File: src/rtl/rect_filler.sv
// Clipped-rectangle fill: one DDR2 address + two 128-bit beats per 8-pixel burst, byte-masked edges.
// Done at accept+2+2*bursts; af_full/wdf_full stall the current beat in place, strobes are combinational.
module rect_filler #(
    parameter int H_RES = 800,
    parameter int V_RES = 600
) (
    input  logic         clk,
    input  logic         rst_n,
    input  logic         valid,
    output logic         ready,
    input  logic [9:0]   x0,
    input  logic [9:0]   y0,
    input  logic [9:0]   x1,
    input  logic [9:0]   y1,
    input  logic [23:0]  color,
    input  logic [31:0]  frame_base,
    input  logic         af_full,
    input  logic         wdf_full,
    output logic [30:0]  af_addr_din,
    output logic         af_wr_en,
    output logic [127:0] wdf_din,
    output logic         wdf_wr_en,
    output logic [15:0]  wdf_mask_din,
    output logic         done
);
    typedef enum logic [2:0] {IDLE, SETUP, BEAT0, BEAT1, FIN} state_t;

    localparam logic [9:0] X_MAX = 10'(H_RES - 1);
    localparam logic [9:0] Y_MAX = 10'(V_RES - 1);

    state_t      state;
    logic [9:0]  x0_q, y0_q, x1_q, y1_q, y_q;
    logic [6:0]  bx_q;
    logic [23:0] color_q;
    logic [5:0]  base_q;

    logic [9:0]  x1_c, y1_c;
    logic        beat0_go, beat1_go, row_end;
    logic [9:0]  pix;
    logic [15:0] mask_c;

    logic unused_base;
    assign unused_base = ^{frame_base[31:28], frame_base[21:0]};

    assign x1_c     = (x1_q > X_MAX) ? X_MAX : x1_q;
    assign y1_c     = (y1_q > Y_MAX) ? Y_MAX : y1_q;
    assign beat0_go = (state == BEAT0) && !af_full && !wdf_full;
    assign beat1_go = (state == BEAT1) && !wdf_full;
    assign row_end  = (bx_q == x1_q[9:3]);

    assign ready        = (state == IDLE);
    assign done         = (state == FIN);
    assign af_wr_en     = beat0_go;
    assign wdf_wr_en    = beat0_go || beat1_go;
    assign af_addr_din  = {6'b0, base_q, y_q, bx_q, 2'b00};
    assign wdf_din      = {4{8'h00, color_q}};
    assign wdf_mask_din = mask_c;

    // Pixel index of lane k is {bx, beat, k}; lanes outside [x0, x1q] are masked off.
    always_comb begin
        mask_c = 16'hFFFF;
        pix    = '0;
        if (state == BEAT0 || state == BEAT1) begin
            for (int k = 0; k < 4; k++) begin
                pix = {bx_q, state == BEAT1, k[1:0]};
                mask_c[4*k +: 4] = {4{(pix < x0_q) || (pix > x1_q)}};
            end
        end
    end

    always_ff @(posedge clk or negedge rst_n) begin
        if (!rst_n) begin
            state   <= IDLE;
            x0_q    <= '0;
            y0_q    <= '0;
            x1_q    <= '0;
            y1_q    <= '0;
            y_q     <= '0;
            bx_q    <= '0;
            color_q <= '0;
            base_q  <= '0;
        end else begin
            case (state)
                IDLE: begin
                    if (valid) begin
                        x0_q    <= x0;
                        y0_q    <= y0;
                        x1_q    <= x1;
                        y1_q    <= y1;
                        color_q <= color;
                        base_q  <= frame_base[27:22];
                        state   <= SETUP;
                    end
                end
                SETUP: begin
                    x1_q <= x1_c;
                    y1_q <= y1_c;
                    if (x0_q > x1_c || y0_q > y1_c) begin
                        state <= FIN;
                    end else begin
                        y_q   <= y0_q;
                        bx_q  <= x0_q[9:3];
                        state <= BEAT0;
                    end
                end
                BEAT0: begin
                    if (beat0_go) state <= BEAT1;
                end
                BEAT1: begin
                    if (beat1_go) begin
                        if (row_end && y_q == y1_q) begin
                            state <= FIN;
                        end else if (row_end) begin
                            bx_q  <= x0_q[9:3];
                            y_q   <= y_q + 10'd1;
                            state <= BEAT0;
                        end else begin
                            bx_q  <= bx_q + 7'd1;
                            state <= BEAT0;
                        end
                    end
                end
                FIN:     state <= IDLE;
                default: state <= IDLE;
            endcase
        end
    end
endmodule

File: config.mk
export PLATFORM = asap7
export DESIGN_NAME = rect_filler
export DESIGN_NICKNAME = d
export VERILOG_FILES = /design/src/rtl/rect_filler.sv
export SDC_FILE = /design/constraint.sdc
export NUM_CORES = 1
export LEC_CHECK = 0
export BUFFER_PORTS_ARGS = -buffer_cell BUFx2_ASAP7_75t_R
export CAP_MARGIN = 15
export CORE_MARGIN = 1
export CORE_UTILIZATION = 41
export CORNER = TC
export DETAILED_ROUTE_END_ITERATION = 10
export PLACE_DENSITY_LB_ADDON = 0.05
export SETUP_SLACK_MARGIN = 50.0
export SLEW_MARGIN = 20
export SYNTH_ARGS = -nofsm -noshare
export SYNTH_HDL_FRONTEND = slang
export SYNTH_SLANG_ARGS = --single-unit
File: constraint.sdc
# times in ps, capacitances in fF
create_clock -name clk -period 477 [get_ports clk]
set_clock_uncertainty 5 [all_clocks]
set_input_delay 71.55 -clock clk [delete_from_list [all_inputs] [get_ports clk]]
set_output_delay 71.55 -clock clk [all_outputs]
set_load 2 [all_outputs]
==> results of run 1 <==
metal layers:
layer | part of all wire [%] | wire length [um]
M2 | 41 | 995
M3 | 43 | 1055
M4 | 12 | 297
M5 | 4.1 | 100
M6 | 0 | 0
M7 | 0 | 0
metrics by stage:
step / power (W) / worst slack [ps] / cells / util, %
global route: 0.0005507 / -5.166 / 1122 / 49.41
finish: 0.0005296 / 11.53 / 1122 / 49.41
CTS: 0.0005332 / 8.306 / 1118 / 49.19
floorplan: 0.0003461 / 62.31 / 903 / -
detailed placement: 0.0003930 / 44.14 / 1080 / 47.38
global placement: 0.0003924 / 45.04 / 1080 / 47.38
where the power goes:
part,switching (W),internal (W),leakage (nW)
clock network,0.0000875,0.0000443,1.91
registers,0.0000153,0.000151,13.5
logic,0.000117,0.000114,88.2
total,0.000220,0.000310,104
cell usage in the layout (no fill, tap or decap), types with 3 or more instances in the layout:
master | synthesis | final
AOI22x1 | 5 | 5
TIEHIx1 | 1 | 90
BUFx3 | 6 | 48
AO21x2 | 2 | 3
INVx2 | 0 | 6
MAJx2 | 6 | 6
OR2x2 | 14 | 14
AO32x1 | 27 | 27
NAND2x1 | 21 | 20
INVx1 | 82 | 76
BUFx2 | 159 | 205
OA21x2 | 17 | 17
OAI21x1 | 18 | 18
OR4x1 | 7 | 7
DFFASRHQNx1 | 90 | 90
AND3x1 | 52 | 50
BUFx6f | 2 | 5
OAI22x1 | 3 | 3
OR3x1 | 35 | 35
AO21x1 | 113 | 112
AO221x1 | 13 | 12
XNOR2x2 | 16 | 16
AOI21x1 | 7 | 7
AO22x1 | 6 | 6
BUFx4 | 0 | 9
OA211x2 | 5 | 5
AND2x2 | 18 | 18
AND4x1 | 6 | 6
TIELOx1 | 1 | 40
AO211x2 | 3 | 3
NOR2x1 | 23 | 23
layout make-up:
| cell class | instances | area [um^2] | share of cell area (%) |
|---|---|---|---|
| multi-input combinational | 433 | 44.76 | 39.49 |
| sequential | 90 | 34.12 | 30.10 |
| timing repair buffer | 259 | 20.03 | 17.67 |
| tie | 130 | 5.686 | 5.016 |
| inverter | 82 | 3.674 | 3.241 |
| tap | 112 | 3.266 | 2.881 |
| clock buffer | 10 | 0.9914 | 0.8746 |
| clock inverter | 6 | 0.8311 | 0.7331 |
logic make-up after synthesis:
kind of cell    after synthesis  share of synthesized area [%]
simple gates                181                          17.15
xor+xnor                     18                          3.040
fa+ha+maj                     6                         0.8291
buf+inv                     250                          16.97
flops                        90                          35.93
compound gates              228                          25.99
other cells                   2                        0.09212
critical path, cell delays in order (launching register included):
cell         delay [ps]
DFFASRHQNx1          72
BUFx3                26
XNOR2x2              34
OA211x2              36
AND4x1               20
OA211x2              40
AND2x2               23
AO221x1              41
BUFx2                28
state kept, by name (all words and copies together), names as in the netlist:
register	count
base_q	6
bx_q	7
color_q	24
state	3
x0_q	10
x1_q	10
y0_q	10
y1_q	10
y_q	10
final timing paths:
check                      cells past startpoint  slack [ps]       from               to
max                                            8          12    bx_q[5]  wdf_mask_din[6]
min                                            2          15      x1[9]          x1_q[9]
max reg2reg                                    9          55    y1_q[6]           y_q[8]
min reg2reg                                    2          64  base_q[1]        base_q[1]
max in group asynchronous                      2         335      rst_n          x1_q[8]
min in group asynchronous                      1          24      rst_n           y_q[6]
timing repair:
| item | 4_1_cts | 5_1_grt |
|---|---|---|
| pin swaps | 1 | 7 |
| endpoints found under the setup margin | 33 | 32 |
| resized for setup | 20 | 5 |
| setup buffers | 22 | 4 |
==> flow_summary.json, run 1 <==
{
  "nets": 1106,
  "m3_usage_pct": 17.60,
  "worstMarginPinSlew_ps": 197.8,
  "drc": 0,
  "slew_headroom_pct": 38.19,
  "critPathMaxFanout": 4,
  "synthToLayoutAreaGrowth_pct": 19.38,
  "yosysSeqAreaShare_pct": 35.93,
  "yosysMostFrequentCell": "BUFx2",
  "rsz0062_at_grt": "true",
  "yosysWarnings": 1,
  "finalInstanceArea_um2": 113.4,
  "synthCells": 775,
  "report.final.slew_viol_count": 0,
  "drt-pass1-iter-count": 4,
  "syn_avg_cell_area_um2": 0.1225,
  "die_h_um": 17.22,
  "dr.first_iter.drc_count": 207,
  "place_hpwl_mm": 1.846,
  "fillCellCount": 1352,
  "cts_hold_buf": 0,
  "placed_area_um2": 108.7,
  "port_buffers": 213,
  "synth_cell_types": 41,
  "cts.reportedPaths.clkPinSlew_ps": 32,
  "grt_util_all_layers_pct": 9.813,
  "core_area_um2": 229.4,
  "drive_gt1_share_pct": 37.43,
  "busiest_layer": "M2",
  "leakage_nw": 103.7,
  "peakVddDrop_v": 0.002408,
  "clk_latency_ps": 67,
  "wl_per_cell_um": 2.183,
  "synth_flop_cell": "DFFASRHQNx1",
  "start_util_pct": 41.39,
  "gp_congestion": 0.5717,
  "m4_usage_pct": 5.033,
  "ys_async_sr_fraction_pct": 100.0,
  "fmax_ghz": 2.148,
  "arrival_ps": 389,
  "die_x_um": 17.22,
  "finalSetupViolCount": 0,
  "start_kind": "flip-flop",
  "cts_tree": "built",
  "fin_crit_ps": 465.5,
  "cts_buffers": 9,
  "cp-end-kind": "primary output",
  "gr-usage-m2_pct": 22.83,
  "htree_num_levels": 3,
  "synth_top_area_share_pct": 35.93,
  "status": "finished, final reports clean",
  "maxCapViolations": 0,
  "placementRows": 56,
  "drt_wl_total_mm": 2.449,
  "vias": 7671,
  "cts_buffer_depth": 2,
  "root_buffer": "BUFx4",
  "synth-seq-cells": 90,
  "hold_slack_ps": 15.28,
  "power_density_nw_per_um2": 4672,
  "antenna_cells": 0,
  "synth_area_leaders": "DFFASRHQNx1 36%, BUFx2 12%, AO21x1 10%, AND3x1 4.8%, INVx1 3.8%",
  "io_pins": 280,
  "ant_nets": 0,
  "finalHoldViolCount": 0,
  "crit_type": "reg2out",
  "dieArea_um2": 296.5,
  "cts.sinks": 90,
  "critPathRequiredTime_ps": 400,
  "holdCritPathClass": "in2reg",
  "post-route-period-util_pct": 97.58,
  "grt_first_pass_wirelength_mm": 3.737,
  "grt_overflow_total": 0,
  "grt_pass1_vias": 7269,
  "tns_ps": 0,
  "grt_max_degree": 60,
  "synth_largest_area_cell": "DFFASRHQNx1",
  "ys_top_cells_by_count": "159 x BUFx2, 113 x AO21x1, 90 x DFFASRHQNx1",
  "synth.cell_area_um2": 94.96,
  "viasPerCell": 6.837
}
Note: power is estimated with default switching activity, not from simulation.
==> inputs of run 2 (changes only) <==
SETUP_SLACK_MARGIN = 10.0   (was 50.0)
==> flow_summary.json, run 2 (synthesis results as in run 1) <==
{
  "power_density_nw_per_um2": 4696,
  "post-route-period-util_pct": 97.46,
  "placementRows": 56,
  "r2r_setup_slack_ps": 36,
  "cts_buffer_depth": 2,
  "vias": 7671,
  "regMostFlops": "color_q",
  "cpMostUsedCell": "OA211x2",
  "fillCellCount": 1356,
  "cts_buffers": 9,
  "slew_headroom_pct": 37.81,
  "grt_pass1_vias": 7223,
  "antenna_cells": 0,
  "largest_reg_flops": 24,
  "report.final.slew_viol_count": 0,
  "drt-pass1-iter-count": 4,
  "critPathLaunch": "bx_q[5]",
  "core_area_um2": 229.4,
  "critPathRequiredTime_ps": 400,
  "fmax_ghz": 2.151,
  "dieArea_um2": 296.5,
  "tns_ps": 0,
  "cts_hold_buf": 0,
  "finalHoldViolCount": 0,
  "nets": 1096,
  "synthToLayoutAreaGrowth_pct": 18.12,
  "cp-end-kind": "primary output",
  "peakVddDrop_v": 0.002413,
  "crit_chain": "BUFx3 > XNOR2x2 > OA211x2 > AND4x1 > OA211x2 > AND2x2 > AO221x1 > BUFx2",
  "min_to": "x1_q[9]",
  "maxCapViolations": 0,
  "finalInstanceArea_um2": 112.2,
  "r2r-end": "y_q[1]",
  "fin_crit_ps": 464.9,
  "viasPerCell": 6.898,
  "hold_start": "x1[9]",
  "gp_congestion": 0.5717,
  "critPathMaxFanout": 4,
  "final_cell_mix": "209 x BUFx2, 113 x AO21x1, 90 x DFFASRHQNx1, 90 x TIEHIx1, 76 x INVx1",
  "grt_overflow_total": 0,
  "arrival_ps": 388,
  "drc": 0,
  "max_stage_delay_ps": 71,
  "finalSetupViolCount": 0,
  "min_delay_path_depth": 2,
  "htree_num_levels": 3,
  "start_kind": "flip-flop",
  "cts.reportedPaths.clkPinSlew_ps": 32,
  "die_h_um": 17.22,
  "grt_first_pass_wirelength_mm": 3.728,
  "root_buffer": "BUFx4",
  "clk_latency_ps": 68,
  "ant_nets": 0,
  "start_util_pct": 41.39,
  "holdCritPathClass": "in2reg",
  "port_buffers": 213,
  "status": "finished, final reports clean",
  "die_x_um": 17.22,
  "drive_gt1_share_pct": 36.60,
  "rsz0062_at_grt": "true",
  "wl_per_cell_um": 2.201,
  "crit_type": "reg2out",
  "leakage_nw": 100.6,
  "io_pins": 280,
  "drt_wl_total_mm": 2.448,
  "cts.sinks": 90,
  "reg2reg_from": "y1_q[9]",
  "grt_max_degree": 60,
  "cts_tree": "built",
  "dr.first_iter.drc_count": 184,
  "place_hpwl_mm": 1.846,
  "final_common_cell": "BUFx2",
  "placed_area_um2": 108.7,
  "worstMarginPinSlew_ps": 199.0,
  "r2r_cells": 10,
  "slowest_stage": "DFFASRHQNx1",
  "grt_util_all_layers_pct": 9.792
}
==> run 2: cell types whose count changed in the layout (fill, tap and decap cells not counted), moves of 2 or more <==
cell,change
BUFx3,-9
BUFx2,+4
BUFx6f,-3
BUFx4f,-2
==> run 2: critical path, delay by kind of cell, from the launching register on <==
family | cells | cell delay [ps]
AOI/OAI and AO/OA | 3 | 116
xor gates and xnor gates | 1 | 34
buffers and inverters | 2 | 54
DFF | 1 | 71
and+or+nand+nor | 2 | 44
==> run 2: cell type report <==
type                    count  area [um^2]  share of cell area [%]
clock buffers              10       0.9914                  0.8839
clock inverters             6       0.8311                  0.7409
inverters                  82        3.674                   3.276
multi-input cells         433        44.73                   39.88
flip-flops and latches     90        34.12                   30.42
well taps                 112        3.266                   2.912
tie cells                 130        5.686                   5.070
repair buffers            249        18.87                   16.82
==> run 2: worst max-delay path by stage <==
stage / slack, ps / to / cells past startpoint
6_report: 12 / wdf_mask_din[6] / 8
5_1_grt: -5 / wdf_mask_din[8] / 9
4_1_cts: 8 / wdf_mask_din[8] / 9
3_5_place_dp: 44 / y_q[1] / 10
3_3_place_gp: 45 / y_q[1] / 10
2_1_floorplan: 62 / wdf_mask_din[10] / 9
==> run 2: routing by layer <==
layer | wire length, um | part of all wire (%) | global-route usage [%] | vias to the layer above
M1 | - | - | - | 2858
M2 | 1002 | 41 | 22.83 | 4188
M3 | 1053 | 43 | 17.51 | 515
M4 | 291 | 12 | 5.033 | 110
M5 | 101 | 4.1 | 3.152 | 0
M6 | 0 | 0 | 0 | 0
M7 | 0 | 0 | 0 | -
==> run 2: where the power goes <==
| group | switching, W | internal [W] | total, W |
|---|---|---|---|
| combinational | 0.000117 | 0.000111 | 0.000229 |
| sequential | 0.0000153 | 0.000151 | 0.000166 |
| clock | 0.0000875 | 0.0000443 | 0.000132 |
| total | 0.000220 | 0.000307 | 0.000527 |
==> run 2: timing repair <==
| item | in CTS | in global routing |
|---|---|---|
| resized for setup | 8 | 5 |
| cloned | 0 | 0 |
| setup buffers | 16 | 0 |
| pin swaps | 0 | 2 |
| endpoints found under the setup margin | 16 | 16 |
==> run 2: stage by stage <==
stage               instances  power (W)  setup WS (ps)  hold slack [ps]  utilization (%)
floorplan                 903  0.0003461          62.31            45.39                -
global placement         1080  0.0003924          45.04            65.14            47.38
detailed placement       1080  0.0003930          44.14            65.53            47.38
CTS                      1112  0.0005271          8.306            12.03            48.86
global route             1112  0.0005472         -5.166            9.194            48.89
finish                   1112  0.0005268          12.12            14.91            48.89
==> inputs of run 3 (changes only) <==
REMOVE_ABC_BUFFERS = 1   (was default)
clock period = 400 ps   (was 477 ps; I/O delays follow)
==> flow_summary.json, run 3 (synthesis results as in run 1) <==
{
  "nets": 1138,
  "grt_overflow_total": 0,
  "clk_latency_ps": 67,
  "cts_tree": "built",
  "finalHoldViolCount": 0,
  "seq_area_um2": 34.12,
  "crit_type": "reg2out",
  "die_x_um": 17.22,
  "tns_ps": -814.7,
  "final_common_cell": "BUFx2",
  "min_delay_path_depth": 2,
  "maxCapViolations": 0,
  "violations": "negative setup slack",
  "regMostFlops": "color_q",
  "rsz0062_at_grt": "true",
  "finalInstanceArea_um2": 116.4,
  "critPathMaxFanout": 4,
  "grt_util_all_layers_pct": 9.598,
  "cts_buffer_depth": 2,
  "leakage_nw": 109.4,
  "fin_ws_ps": -49.68,
  "route.m4.wl_um": 310,
  "htree_num_levels": 3,
  "start_kind": "flip-flop",
  "finalSetupViolCount": 31,
  "largest_reg_flops": 24,
  "reg2reg_from": "y1_q[9]",
  "viasPerCell": 6.763,
  "holdCritPathClass": "in2reg",
  "r2r_cells": 11,
  "report.final.slew_viol_count": 0,
  "drt-pass1-iter-count": 6,
  "drive_gt1_share_pct": 38.87,
  "vias": 7805,
  "status": "finished, violations left",
  "dieArea_um2": 296.5,
  "antenna_cells": 0,
  "routedLengthm2_um": 986,
  "dp_slack_ps": -6.561,
  "wl_per_cell_um": 2.088,
  "final_cell_mix": "210 x BUFx2, 113 x AO21x1, 90 x DFFASRHQNx1, 90 x TIEHIx1, 78 x INVx1",
  "r2r-end": "bx_q[1]",
  "core_area_um2": 229.4,
  "cts.sinks": 90,
  "drt_wl_total_mm": 2.410,
  "cts_buffers": 9,
  "slew_headroom_pct": 57.90,
  "fmax_ghz": 2.224,
  "fillCellCount": 1360,
  "cp-end-kind": "primary output",
  "port_buffers": 213,
  "power_density_nw_per_um2": 5616,
  "io_pins": 280,
  "finalPower_w": 0.0006538,
  "post-route-period-util_pct": 112.4,
  "synthToLayoutAreaGrowth_pct": 22.60,
  "dr.first_iter.drc_count": 222,
  "critPathRequiredTime_ps": 335,
  "cts.reportedPaths.clkPinSlew_ps": 32,
  "peakVddDrop_v": 0.003093,
  "grt_pass1_vias": 7249,
  "placementRows": 56,
  "multi_input_area_um2": 44.72,
  "fin_crit_ps": 449.7,
  "r2r_setup_slack_ps": -7,
  "gp_congestion": 0.5731,
  "min_to": "y0_q[7]",
  "place_hpwl_mm": 1.856,
  "placed_area_um2": 112.5,
  "arrival_ps": 385,
  "ant_nets": 0,
  "start_util_pct": 41.39,
  "hold_start": "y0[7]",
  "die_h_um": 17.22,
  "grt_max_degree": 48,
  "grt_first_pass_wirelength_mm": 3.689,
  "root_buffer": "BUFx4",
  "drc": 0,
  "m3WireLength_mm": 1.015,
  "worstMarginPinSlew_ps": 134.7
}
==> run 3: worst max-delay path by stage <==
stage	start	end	slack, ps	cells past startpoint
3_3_place_gp	y1_q[9]	bx_q[0]	-5	10
2_1_floorplan	state[1]	y1_q[0]	-125	4
3_5_place_dp	y1_q[9]	bx_q[3]	-7	10
4_1_cts	bx_q[1]	wdf_mask_din[10]	-52	9
6_report	bx_q[1]	wdf_mask_din[7]	-50	8
5_1_grt	bx_q[1]	wdf_mask_din[6]	-65	8
==> run 3: critical path: stages, from the launching register on <==
cell and delay, ps:
DFFASRHQNx1 69, BUFx3 25, XNOR2x2 34, OA211x2 36, AO21x1 22, AO21x1 20
AO221x1 41, AO221x1 44, BUFx3 25
==> run 3: final cells by class <==
cell class	count	share of cell area, %
inverter	82	3.131
clock buffer	10	0.9393
timing repair buffer	291	19.74
sequential	90	29.31
tie	130	4.884
tap	112	2.805
clock inverter	6	0.7890
multi-input combinational	433	38.41
==> run 3: through the flow <==
step | std cells | hold slack [ps] | util (%)
3_5_place_dp | 1120 | 65.46 | 49.03
5_1_grt | 1154 | 0.04543 | 50.74
3_3_place_gp | 1120 | 65.05 | 49.03
4_1_cts | 1145 | 0.3605 | 50.32
6_report | 1154 | 4.800 | 50.74
2_1_floorplan | 735 | 33.84 | -
==> run 3: where the power goes <==
part	internal (W)	switching (W)	total [W]	leakage, nW
registers	0.000180	0.0000118	0.000192	13.5
clock network	0.0000603	0.000108	0.000168	2.23
logic	0.000147	0.000147	0.000294	93.6
total	0.000388	0.000266	0.000654	109
==> run 3: metal layers <==
metal	track usage, %	vias to the layer above	share of wire [%]
M2	22.85	4202	41
M6	0	0	0
M7	0	-	0
M1	-	2942	-
M5	3.044	0	4.1
M3	16.46	534	42
M4	5.386	127	13
==> run 3: what timing repair did <==
action                     4_1_cts  5_1_grt
setup buffers                    5        2
pin swaps                       13        9
hold buffers                     3        7
hold endpoints to repair        23        7
setup endpoints to repair       34       35
cloned                           1        0
resized for setup               10       16
